`src/rtl/xs3_to_bcd_deser.sv`:
```
// Serial Excess-3 to packed-BCD decoder: one digit per handshake in, one
// NUM_DIGITS-digit BCD word per handshake out, first digit in the MS nibble.
// Valid/ready: a transfer happens on a rising edge where valid and ready are
// both 1; a source holds its data stable while valid=1 and ready=0.
module xs3_to_bcd_deser #(
  parameter int NUM_DIGITS = 4,
  parameter int ERR_CNT_W  = 16
) (
  input  logic                    clk,
  input  logic                    rst_n,
  input  logic                    in_valid,
  output logic                    in_ready,
  input  logic [3:0]              in_xs3,
  output logic                    out_valid,
  input  logic                    out_ready,
  output logic [4*NUM_DIGITS-1:0] out_bcd,
  output logic [NUM_DIGITS-1:0]   out_err_mask,
  output logic                    out_err,
  output logic [ERR_CNT_W-1:0]    err_count
);

  localparam int W     = 4 * NUM_DIGITS;
  localparam int CNT_W = (NUM_DIGITS > 1) ? $clog2(NUM_DIGITS) : 1;

  typedef enum logic {COLLECT, HOLD} state_t;

  state_t                state;
  logic [CNT_W-1:0]      cnt;
  logic [W-1:0]          sr;
  logic [W-1:0]          next_sr;
  logic [W-1:0]          nib_w;
  logic [NUM_DIGITS-1:0] mask_sr;
  logic [NUM_DIGITS-1:0] next_mask;
  logic [NUM_DIGITS-1:0] bad_w;
  logic [3:0]            nib;
  logic                  bad;
  logic                  accept;
  logic                  last;

  // Codes outside 3..12 are not Excess-3; they are stored as 4'hF.
  always_comb begin
    bad       = (in_xs3 < 4'd3) || (in_xs3 > 4'd12);
    nib       = bad ? 4'hF : (in_xs3 - 4'd3);
    nib_w     = '0;
    nib_w[3:0] = nib;
    bad_w     = '0;
    bad_w[0]  = bad;
    next_sr   = (sr << 4) | nib_w;
    next_mask = (mask_sr << 1) | bad_w;
  end

  // In HOLD the input is only open when the word leaves this same cycle.
  assign in_ready = rst_n & ((state == COLLECT) | out_ready);
  assign accept   = in_valid & in_ready;
  assign last     = (cnt == CNT_W'(NUM_DIGITS - 1));
  assign out_err  = |out_err_mask;

  always_ff @(posedge clk or negedge rst_n) begin
    if (!rst_n) begin
      state        <= COLLECT;
      cnt          <= '0;
      sr           <= '0;
      mask_sr      <= '0;
      out_valid    <= 1'b0;
      out_bcd      <= '0;
      out_err_mask <= '0;
      err_count    <= '0;
    end else begin
      if (accept && bad && (err_count != '1))
        err_count <= err_count + 1'b1;
      case (state)
        COLLECT: begin
          if (accept) begin
            if (last) begin
              out_bcd      <= next_sr;
              out_err_mask <= next_mask;
              out_valid    <= 1'b1;
              cnt          <= '0;
              state        <= HOLD;
            end else begin
              sr      <= next_sr;
              mask_sr <= next_mask;
              cnt     <= cnt + 1'b1;
            end
          end
        end
        HOLD: begin
          if (out_ready) begin
            if (accept && (NUM_DIGITS == 1)) begin
              out_bcd      <= next_sr;
              out_err_mask <= next_mask;
            end else if (accept) begin
              // The digit accepted alongside the handoff opens the next word.
              sr        <= next_sr;
              mask_sr   <= next_mask;
              cnt       <= CNT_W'(1);
              out_valid <= 1'b0;
              state     <= COLLECT;
            end else begin
              out_valid <= 1'b0;
              state     <= COLLECT;
            end
          end
        end
        default: state <= COLLECT;
      endcase
    end
  end

endmodule
```
`config.mk`:
```
export PLATFORM = asap7
export DESIGN_NAME = xs3_to_bcd_deser
export DESIGN_NICKNAME = d
export VERILOG_FILES = /design/src/rtl/xs3_to_bcd_deser.sv
export SDC_FILE = /design/constraint.sdc
export NUM_CORES = 1
export LEC_CHECK = 0
export ABC_AREA = 1
export BUFFER_PORTS_ARGS = -buffer_cell BUFx2_ASAP7_75t_R
export CAP_MARGIN = 20
export CORE_ASPECT_RATIO = 0.9
export CORE_MARGIN = 1
export CORE_UTILIZATION = 63
export CORNER = TC
export DETAILED_ROUTE_END_ITERATION = 10
export PLACE_DENSITY_LB_ADDON = 0.2
export REMOVE_ABC_BUFFERS = 1
export SLEW_MARGIN = 20
export SYNTH_ARGS = -nofsm -noshare
export SYNTH_HDL_FRONTEND = slang
export SYNTH_SLANG_ARGS = --single-unit
```
`constraint.sdc`:
```
# times in ps, capacitances in fF
create_clock -name clk -period 380 [get_ports clk]
set_input_delay 19 -clock clk [delete_from_list [all_inputs] [get_ports clk]]
set_output_delay 19 -clock clk [all_outputs]
set_load 3 [all_outputs]
```
## Word-level counts from Yosys, hierarchy flattened

Index checks and enable logic that the tools add are counted.

- Word-level logic and storage cells: 58
- Bits of input ports: 8
- Register bits after elaboration: 55

- Muxes and demuxes: 24
- $lt $le $gt $ge: 2
- Bitwise logic cells: 6
- Reductions and logical operators: 8
- Equal/unequal tests: 7
- Add/subtract/negate cells: 3

Operators with widths:

| operator | number |
|---|---|
| 12-bit 2-to-1 mux | 4 |
| 12-bit one-hot mux with 2 select lines | 1 |
| 16-bit by 1-bit adder with 16-bit output (second input constant) | 1 |
| 16-bit inequality test (second input constant) | 1 |
| 16-bit by 4-bit bitwise OR with 16-bit output | 1 |
| 3-bit 2-to-1 mux | 4 |
| 3-bit AND reduction | 3 |
| 2-bit 2-to-1 mux | 4 |
| 2-bit inequality test (second input constant) | 4 |
| 1-bit 2-to-1 mux | 6 |
| 3-bit one-hot mux with 2 select lines | 1 |
| 4-bit > comparator (second input constant) | 1 |
| 4-bit by 2-bit < comparator with 1-bit output (second input constant) | 1 |
| 4-bit 2-to-1 mux | 1 |
| 4-bit by 1-bit bitwise OR with 4-bit output | 1 |
| 1-bit one-hot mux with 2 select lines | 2 |
| 2-bit one-hot mux with 2 select lines | 1 |
| 4-bit AND reduction | 1 |
| 4-bit OR reduction | 1 |
| 4-bit by 2-bit subtractor with 4-bit output (second input constant) | 1 |
| 2-bit by 1-bit adder with 2-bit output (second input constant) | 1 |
| 1-bit bitwise AND | 2 |
| 2-bit == test (second input constant) | 1 |
| 1-bit logical AND | 2 |
| 4 further kinds | 4 |

## Longest topological paths before layout

Gate-level depths: netlist (run 1).

- Word-level depth: 7
- Gate-level depth with buffers: 8
- Gate-level depth less buffers: 7

## Worst setup path before layout (run 1)

No wires, ideal clock.

- Path type: register to register
- From: reg err_count[0]
- To: reg err_count[0]
- Library setup time: 19.0 ps
- Stages on the path, launching flop included: 7
- Arrival time: 250.0 ps
- Required time: 361.0 ps
- Slack: 111.0 ps
- Cell sequence: DFFASRHQNx1 NOR2x2 NAND2x2 NOR2x2 NAND2x2 NAND2x2 XOR2x2

- Word-level cells in the longest chain between the ends: 2

RTL lines:

| what | line | text |
|---|---|---|
| start: declaration | 19 | `output logic [ERR_CNT_W-1:0] err_count` |
| start signal: assignment | 70 | `err_count <= err_count + 1'b1;` |
| parallel branches: the longest is 2 deep, another holds 16-bit by 1-bit adder with 16-bit output | n/a |  |

Several ways; the timed one is not identified.
A chain may end at the register's enable or synchronous reset.

## Worst setup path after layout (run 1)

- From: reg state
- To: reg sr[10]

- Word-level cells in the longest chain between the ends: 6

RTL lines:

| what | line | text |
|---|---|---|
| start: declaration | 27 | `state_t state;` |
| start signal: assignment | 60 | `state <= COLLECT;` |
| start signal: assignment | 79 | `state <= HOLD;` |
| start signal: assignment | 98 | `state <= COLLECT;` |
| 1-bit NOT (no source line) | n/a |  |
| 1-bit bitwise OR | 53 | `assign in_ready = rst_n & ((state == COLLECT) \| out_ready);` |
| 1-bit bitwise AND | 53 |  |
| 1-bit bitwise AND | 54 | `assign accept = in_valid & in_ready;` |
| 2-bit inequality test (no source line) or 2-bit by 1-bit inequality test with 1-bit output (tied branches) | n/a |  |
| 4-bit AND reduction (no source line) | n/a |  |
| end signal: assignment | 81 | `sr <= next_sr;` |
| end signal: assignment | 94 | `sr <= next_sr;` |
| end: declaration | 29 | `logic [W-1:0] sr;` |

Parallel ways exist; a longest one is shown, timed or not.

==> results.json, run 1 <==
{
  "status": "complete, but fails checks",
  "clkSlewWorstSetupHoldPaths_ps": 55,
  "power_density_nw_per_um2": 13800,
  "numCtsBuffers": 5,
  "min_period_ps": 331,
  "path_cells": "OAI21x1, NOR2x1, NAND2x2, INVx2, NOR2x1, AO21x1",
  "drc_errors": 0,
  "ys_ff_latch": 55,
  "cpMaxStageDelayCell": "DFFASRHQNx1",
  "clock_path_buffers": 2,
  "start_util": 0.647,
  "violations": "negative hold slack",
  "setup.worst_path.start_class": "flip-flop",
  "htreeDepth": 2,
  "tightest_slew_ps": 171,
  "drt_iter0_markers": 70,
  "wire_per_inst_um": 1.43,
  "synth_cells": 322,
  "r2r-end": "sr[10]$_DFFE_PN0P_",
  "holdWs_ps": -4.07,
  "layout_common_cells": "60 x BUFx2, 55 x DFFASRHQNx1, 55 x TIEHIx1",
  "critPathTopFamily": "simple AND/OR/NAND/NOR gates",
  "dp_hpwl_um": 539,
  "yosys_most_used_dff": "DFFASRHQNx1",
  "synth_area_leaders": "DFFASRHQNx1 47%, NOR2x1 9.4%, AO21x1 6.6%, AOI21x1 6.2%, NAND2x1 5.7%",
  "use_m4": 0.0233,
  "worstPathRequired_ps": 426,
  "grt_max_degree": 56,
  "use_m2": 0.205,
  "use_m3": 0.159,
  "synth_top_area_share": 0.465,
  "synth_cell_type_count": 26,
  "drv_slew": 0,
  "r2r_slack_ps": 49,
  "fin_ws_ps": 49.3,
  "ir_worst_vdd_mv": 3.76,
  "fmax_mhz": 3020,
  "busiest_layer": "M2",
  "n_antenna_cell": 0,
  "synth-seq-area-share": 0.465,
  "yosysTopAreaCell": "DFFASRHQNx1",
  "relSlewSlack": 0.466,
  "place_ws_ps": 62.3,
  "cts_setup_buffers": 0,
  "wl_um": 704,
  "drt-pass1-iter-count": 2,
  "gp_congestion": 0.548,
  "syn_to_final_growth_pct": 19.3,
  "drive_above_1_share": 0.240,
  "cp_num_cells": 6,
  "syn-mean-instance-area_um2": 0.139,
  "critical_path.most_common_cell": "NOR2x1",
  "dieWidth_um": 10.9,
  "maxCapViolations": 0,
  "hold_viol": 5,
  "placed_cells": 474,
  "grt_overflow": 0,
  "cp-end-kind": "flip-flop",
  "setup_viol_count_final": 0,
  "rows": 29,
  "r2r-start": "state$_DFF_PN0_",
  "fin_skew_ps": 7.33,
  "setup_tns_ps": 0,
  "die_h_um": 10.0,
  "cp.arrival_ps": 377,
  "vias": 2948,
  "yosysWarnings": 1,
  "total_power_mw": 0.740,
  "p_leak_nw": 33.7,
  "finalNetCount": 440,
  "grt_pass1_wl_mm": 1.21,
  "synth_area_um2": 44.8,
  "ios": 47,
  "synthArstFlopShare": 1.00,
  "coreArea_um2": 69.3,
  "rsz0062_at_grt": "false",
  "finalCritPeriodShare": 0.870,
  "cts_root_buf": "BUFx2",
  "min_path_type": "in -> async",
  "grt_pass1_vias": 2689,
  "die-area_um2": 109,
  "portBuffers": 46,
  "reg2reg_depth": 6,
  "worstSetupPathType": "reg -> reg",
  "final_common_cell": "BUFx2",
  "grt_use_total": 0.0833,
  "path_max_fanout": 15,
  "ant_nets": 0,
  "clock_latency_ps": 61,
  "routed_via_density": 6.00,
  "cts_resized": 0,
  "crit_buf_inv": 1,
  "worst_path_largest_cell_delay_ps": 87,
  "cts_tree": "done",
  "cts_sinks": 55,
  "fin_cells": 491
}
## kinds of logic after synthesis
family | after synthesis | synth area share
AND/OR/NAND/NOR | 111 | 0.241
flip-flops | 55 | 0.465
other | 1 | 0.000976
XOR/XNOR | 10 | 0.0358
AO/OA/AOI/OAI | 77 | 0.178
buffers and inverters | 68 | 0.0793
## worst max-delay path by stage
stage                         start                endpoint  slack, ps
CTS                 state$_DFF_PN0_      sr[10]$_DFFE_PN0P_         52
floorplan           state$_DFF_PN0_  out_bcd[0]$_DFFE_PN0P_         55
global route        state$_DFF_PN0_      sr[10]$_DFFE_PN0P_         38
global placement    state$_DFF_PN0_  mask_sr[0]$_DFFE_PN0P_         71
finish              state$_DFF_PN0_      sr[10]$_DFFE_PN0P_         49
detailed placement  state$_DFF_PN0_      sr[10]$_DFFE_PN0P_         62
## worst register-to-register path: stages (launching register included)
cell         delay [ps]
DFFASRHQNx1          87
OAI21x1              28
NOR2x1               49
NAND2x2              66
INVx2                49
NOR2x1               19
AO21x1               19
## metal layers
layer / wire, µm / vias to the layer above
M1: - / 1153
M2: 283 / 1589
M3: 332 / 175
M4: 68 / 31
M5: 19 / 0
M6: 0 / 0
M7: 0 / -
## power breakdown
group	internal (mW)	switching, mW	total (mW)
Clock	0.0193	0.0597	0.0790
Combinational	0.148	0.200	0.348
Sequential	0.254	0.0597	0.313
## sequential cells by signal (all words and copies together), names as in the netlist
signal / cells
mask_sr: 3
out_valid: 1
cnt: 2
sr: 12
out_bcd: 16
out_err_mask: 4
err_count: 16
state: 1
## through the flow
step,util,instance area (µm²)
floorplan,-,46.3
global placement,0.746,51.7
detailed placement,0.746,51.7
CTS,0.771,53.5
global route,0.771,53.5
finish,0.771,53.5
## timing repair
action / 4_1_cts / 5_1_grt
hold buffers: 9 / 0
setup endpoints to repair: 0 / 0
endpoints found under the hold margin: 9 / 0
## synthesized netlist by cell type, types with 5 or more instances
master / n
INVx1: 54
NOR2x1: 48
XOR2x2: 9
DFFASRHQNx1: 55
NAND3x1: 8
OAI21x1: 16
NAND2x1: 29
AND2x2: 14
AOI21x1: 24
AO21x1: 34
BUFx3: 5
NAND2x2: 5
## cell type report
class / count / area (µm²)
sequential: 55 / 20.8
tap: 58 / 1.69
fill: 361 / 15.9
timing repair buffer: 59 / 4.42
multi-input combinational: 198 / 20.4
inverter: 58 / 2.64
tie: 55 / 2.41
clock buffer: 5 / 0.365
clock inverter: 3 / 0.729
(Power assumes the default switching activity.)
==> run 2: changes to the inputs <==
- ABC_AREA: 1 -> default
- CORE_ASPECT_RATIO: 0.9 -> 0.5
- CORE_UTILIZATION: 63 -> 61
==> results.json, run 2 <==
{
  "status": "complete, but fails checks",
  "violations": "negative hold slack",
  "cts_tree": "done",
  "drt_iter0_markers": 57,
  "syn-mean-instance-area_um2": 0.155,
  "yosys_most_used_dff": "DFFASRHQNx1",
  "worstPathRequired_ps": 425,
  "ios": 47,
  "setup_viol_count_final": 0,
  "tightest_slew_ps": 170,
  "cts_sinks": 55,
  "ys_ff_latch": 55,
  "min_period_ps": 308,
  "vias": 2556,
  "numCtsBuffers": 5,
  "synth_fa_ha_area_frac": 0,
  "fin_skew_ps": 4.57,
  "cp-end-kind": "flip-flop",
  "grt_pass1_wl_mm": 1.07,
  "syn_to_final_growth_pct": 20.7,
  "synth_comb_area_leader": "simple AND/OR/NAND/NOR gates",
  "setup.worst_path.start_class": "flip-flop",
  "path_max_fanout": 15,
  "total_power_mw": 0.729,
  "synth_cells": 249,
  "clock_latency_ps": 61,
  "r2r_slack_ps": 72,
  "worstSetupPathType": "reg -> reg",
  "synth-seq-area-share": 0.542,
  "yosysTopAreaCell": "DFFASRHQNx1",
  "grt_use_total": 0.0825,
  "yosys-top-cells-count": "55 x DFFASRHQNx1, 43 x INVx1, 30 x OA21x2",
  "synth_top_area_share": 0.542,
  "route.m4.wl_um": 59,
  "grt_pass1_vias": 2376,
  "synth_compound_area_frac": 0.170,
  "biggestRegsByFlops": "err_count x16, out_bcd x16, sr x12",
  "cp.arrival_ps": 353,
  "start_util": 0.637,
  "place_ws_ps": 72.8,
  "relSlewSlack": 0.470,
  "r2r-end": "err_count[13]$_DFFE_PN0P_",
  "synth_area_leaders": "DFFASRHQNx1 54%, OA21x2 8.0%, NAND2x1 5.2%, INVx1 4.9%, AOI21x1 3.9%",
  "drive_above_1_share": 0.316,
  "synth_most_common_cell": "DFFASRHQNx1",
  "finalNetCount": 365,
  "synthArstFlopShare": 1.00,
  "wl_um": 645,
  "die-area_um2": 101,
  "cts_root_buf": "BUFx4",
  "die_h_um": 7.62,
  "wire_per_inst_um": 1.62,
  "dp_hpwl_um": 483,
  "holdWs_ps": -1.13,
  "power_density_nw_per_um2": 15700,
  "placed_cells": 386,
  "fmax_mhz": 3250,
  "yosysWarnings": 1,
  "maxCapViolations": 0,
  "layout_common_cells": "55 x DFFASRHQNx1, 55 x TIEHIx1, 50 x BUFx2",
  "clkSlewWorstSetupHoldPaths_ps": 31,
  "p_leak_nw": 32.1,
  "fin_ws_ps": 72.4,
  "synth_cell_type_count": 30,
  "synth_xor_area_frac": 0.0421,
  "gp_congestion": 0.512,
  "m3_length_um": 327,
  "grt_max_degree": 56,
  "drt-pass1-iter-count": 3,
  "synth-simple-area-share": 0.180,
  "r2r-start": "state$_DFF_PN0_",
  "htreeDepth": 2,
  "fin_cells": 398,
  "reg2reg_depth": 5,
  "drc_errors": 0,
  "ir_worst_vdd_mv": 11.6,
  "finalCritPeriodShare": 0.810,
  "portBuffers": 46,
  "drv_slew": 0,
  "rows": 20,
  "num-fill-cells": 326,
  "min_path_type": "in -> async",
  "n_antenna_cell": 0,
  "clock_path_buffers": 2,
  "rsz0062_at_grt": "false",
  "coreArea_um2": 60.4,
  "ant_nets": 0,
  "wl_m2_um": 229,
  "routed.top_layer": "M5",
  "grt_overflow": 0,
  "routed_via_density": 6.42,
  "setup_tns_ps": 0,
  "synth_area_um2": 38.5,
  "dieWidth_um": 13.2,
  "hold_viol": 2
}
[run 2: cell type report]
| cell class | count | area, µm² | share of cell area |
|---|---|---|---|
| Clock inverter | 3 | 0.481 | 0.0104 |
| Timing Repair Buffer | 54 | 4.05 | 0.0873 |
| Multi-Input combinational cell | 143 | 15.1 | 0.325 |
| Inverter | 43 | 1.88 | 0.0405 |
| Clock buffer | 5 | 0.510 | 0.0110 |
| Tap cell | 40 | 1.17 | 0.0251 |
| Sequential cell | 55 | 20.8 | 0.449 |
| Tie cell | 55 | 2.41 | 0.0518 |
[run 2: worst max-delay path: stages, from the launching register on]
cell and delay, ps:
DFFASRHQNx1 77, OA211x2 60, OAI21x1 33, AOI211x1 44, AND4x1 52, XNOR2x1 26
[run 2: timing repair]
item,CTS,global route
hold buffers,3,1
endpoints found under the hold margin,2,1
setup buffers,0,0
resized for setup,0,0
[run 2: layer usage]
layer	global-route usage	up-vias
M7	0	-
M6	0	0
M5	0.0302	0
M4	0.0334	37
M3	0.173	160
M2	0.171	1389
M1	-	970
[run 2: cell families after synthesis]
| group | after synthesis |
|---|---|
| other | 1 |
| flip-flops | 55 |
| XOR/XNOR | 10 |
| AO/OA/AOI/OAI | 60 |
| buffers and inverters | 50 |
| AND/OR/NAND/NOR | 73 |
[run 2: stage by stage]
stage,area [µm²],util,hold slack (ps)
6_report,46.4,0.769,-1.13
3_3_place_gp,45.2,0.748,37.9
4_1_cts,46.4,0.768,0.232
2_1_floorplan,40.2,-,-2.16
3_5_place_dp,45.2,0.748,38.8
5_1_grt,46.4,0.769,0.689
[run 2: power by group]
part	internal [mW]	switching (mW)	total [mW]
Clock	0.0285	0.0578	0.0863
Combinational	0.137	0.159	0.296
Sequential	0.280	0.0660	0.346
[run 2: worst max path at each step]
| stage | startpoint | endpoint | slack, ps | cells after the start |
|---|---|---|---|---|
| floorplan | state$_DFF_PN0_ | sr[0]$_DFFE_PN0P_ | 60 | 4 |
| global placement | state$_DFF_PN0_ | err_count[13]$_DFFE_PN0P_ | 79 | 5 |
| detailed placement | state$_DFF_PN0_ | err_count[13]$_DFFE_PN0P_ | 73 | 5 |
| CTS | state$_DFF_PN0_ | err_count[13]$_DFFE_PN0P_ | 74 | 5 |
| global route | state$_DFF_PN0_ | err_count[13]$_DFFE_PN0P_ | 63 | 5 |
| finish | state$_DFF_PN0_ | err_count[13]$_DFFE_PN0P_ | 72 | 5 |
==> run 3: changes to the inputs <==
- ABC_AREA: default -> 1
- CORE_UTILIZATION: 61 -> 58
- clock period: 380 -> 290 ps (I/O delays scaled with it)
==> results.json, run 3 (synthesis gave the netlist of run 1 again) <==
{
  "use_m4": 0.0304,
  "power_density_nw_per_um2": 18900,
  "cts_tree": "done",
  "drive_above_1_share": 0.259,
  "htreeDepth": 2,
  "die_h_um": 8.22,
  "vias": 3060,
  "p_int_mw": 0.600,
  "fin_ws_ps": 15.8,
  "dp_hpwl_um": 592,
  "setup_viol_count_final": 0,
  "ant_nets": 0,
  "holdWs_ps": 3.83,
  "finalCritPeriodShare": 0.945,
  "portBuffers": 46,
  "fin_skew_ps": 3.72,
  "min_period_ps": 274,
  "wl_um": 763,
  "fmax_mhz": 3650,
  "clkSlewWorstSetupHoldPaths_ps": 29,
  "ir_worst_vdd_mv": 7.02,
  "rows": 22,
  "n_antenna_cell": 0,
  "status": "finished clean",
  "p_seq_frac": 0.394,
  "syn_to_final_growth_pct": 20.1,
  "start_util": 0.610,
  "m3_length_um": 390,
  "clock_path_buffers": 2,
  "rsz0062_at_grt": "false",
  "coreArea_um2": 73.5,
  "die-area_um2": 119,
  "pwr-share-clk": 0.128,
  "cts_setup_buffers": 0,
  "drt-pass1-iter-count": 4,
  "setup.worst_path.start_class": "flip-flop",
  "cts_root_buf": "BUFx4",
  "finalNetCount": 451,
  "grt_pass1_vias": 2889,
  "grt_pass1_wl_mm": 1.29,
  "p_switching_mw": 0.417,
  "min_path_type": "in -> reg",
  "layout_common_cells": "55 x DFFASRHQNx1, 55 x TIEHIx1, 55 x BUFx2",
  "grt_overflow": 0,
  "hold_viol": 0,
  "ios": 47,
  "cp-end-kind": "flip-flop",
  "biggestRegsByFlops": "err_count x16, out_bcd x16, sr x12",
  "drc_errors": 0,
  "place_ws_ps": 13.2,
  "comb_power_share": 0.478,
  "gp_congestion": 0.532,
  "busiest_layer": "M2",
  "use_m2": 0.177,
  "cp.arrival_ps": 319,
  "worstSetupPathType": "reg -> reg",
  "wl_m2_um": 279,
  "wire_per_inst_um": 1.56,
  "relSlewSlack": 0.448,
  "drv_slew": 0,
  "clock_latency_ps": 60,
  "numCtsBuffers": 5,
  "switching_share": 0.410,
  "worstPathRequired_ps": 334,
  "use_m3": 0.176,
  "grt_max_degree": 56,
  "setup_tns_ps": 0,
  "routed_via_density": 6.27,
  "dieWidth_um": 14.4,
  "cts_sinks": 55,
  "drt_iter0_markers": 64,
  "tightest_slew_ps": 177,
  "multiInputGateArea_um2": 20.4,
  "num-fill-cells": 393,
  "path_max_fanout": 19,
  "seqCellArea_um2": 20.8,
  "grt_use_total": 0.0829,
  "p_leak_nw": 35.7,
  "route.m4.wl_um": 69,
  "maxCapViolations": 0
}
run 3: power groups by stage:
stage | clock network, mW | registers [mW] | logic, mW
6_report | 0.130 | 0.401 | 0.486
5_1_grt | 0.138 | 0.407 | 0.509
3_5_place_dp | 0 | 0.409 | 0.485
3_3_place_gp | 0 | 0.407 | 0.479
2_1_floorplan | 0 | 0.410 | 0.353
4_1_cts | 0.131 | 0.402 | 0.490
run 3: area by class of cell:
class / instances / area share
clock buffer: 7 / 0.0165
clock inverter: 1 / 0.00135
multi-input combinational: 198 / 0.378
tap: 44 / 0.0238
inverter: 58 / 0.0493
sequential: 55 / 0.387
tie: 55 / 0.0447
timing repair buffer: 70 / 0.0988
run 3: metal layers:
metal  part of all wire  vias to the layer above
M1                    -                     1175
M2                 0.37                     1679
M3                 0.51                      172
M4                0.090                       34
M5                0.030                        0
M6                    0                        0
M7                    0                        -
run 3: path summary, 6_finish.rpt:
| check | from | endpoint | slack, ps | depth (start not counted) |
|---|---|---|---|---|
| hold reg to reg | out_valid$_DFFE_PN0P_ | out_valid$_DFFE_PN0P_ | 59 | 1 |
| min in group asynchronous | rst_n | out_valid$_DFFE_PN0P_ | 9 | 3 |
| hold / removal | in_xs3[3] | sr[3]$_DFFE_PN0P_ | 4 | 4 |
| setup reg to reg | state$_DFF_PN0_ | out_bcd[1]$_DFFE_PN0P_ | 16 | 7 |
| setup / recovery | state$_DFF_PN0_ | out_bcd[1]$_DFFE_PN0P_ | 16 | 7 |
| max in group asynchronous | rst_n | err_count[8]$_DFFE_PN0P_ | 232 | 3 |
run 3: what timing repair did:
item / CTS / global route
hold buffers: 9 / 0
endpoints found under the setup margin: 0 / 1
resized for setup: 0 / 1
endpoints found under the hold margin: 10 / 0
run 3: through the flow:
step | cells | util | area, µm² | power, mW
3_3_place_gp | 471 | 0.711 | 52.2 | 0.885
5_1_grt | 488 | 0.733 | 53.9 | 1.05
4_1_cts | 488 | 0.733 | 53.8 | 1.02
3_5_place_dp | 471 | 0.711 | 52.2 | 0.894
2_1_floorplan | 366 | - | 46.3 | 0.763
6_report | 488 | 0.733 | 53.9 | 1.02
run 3: worst max-delay path, cell delays in order, from the launching register on:
cell and delay (ps):
DFFASRHQNx1 69, OAI21x1 23, NOR2x1 27, BUFx3 34
NAND2x2 14, BUFx3 37, INVx1 33, AOI21x1 17
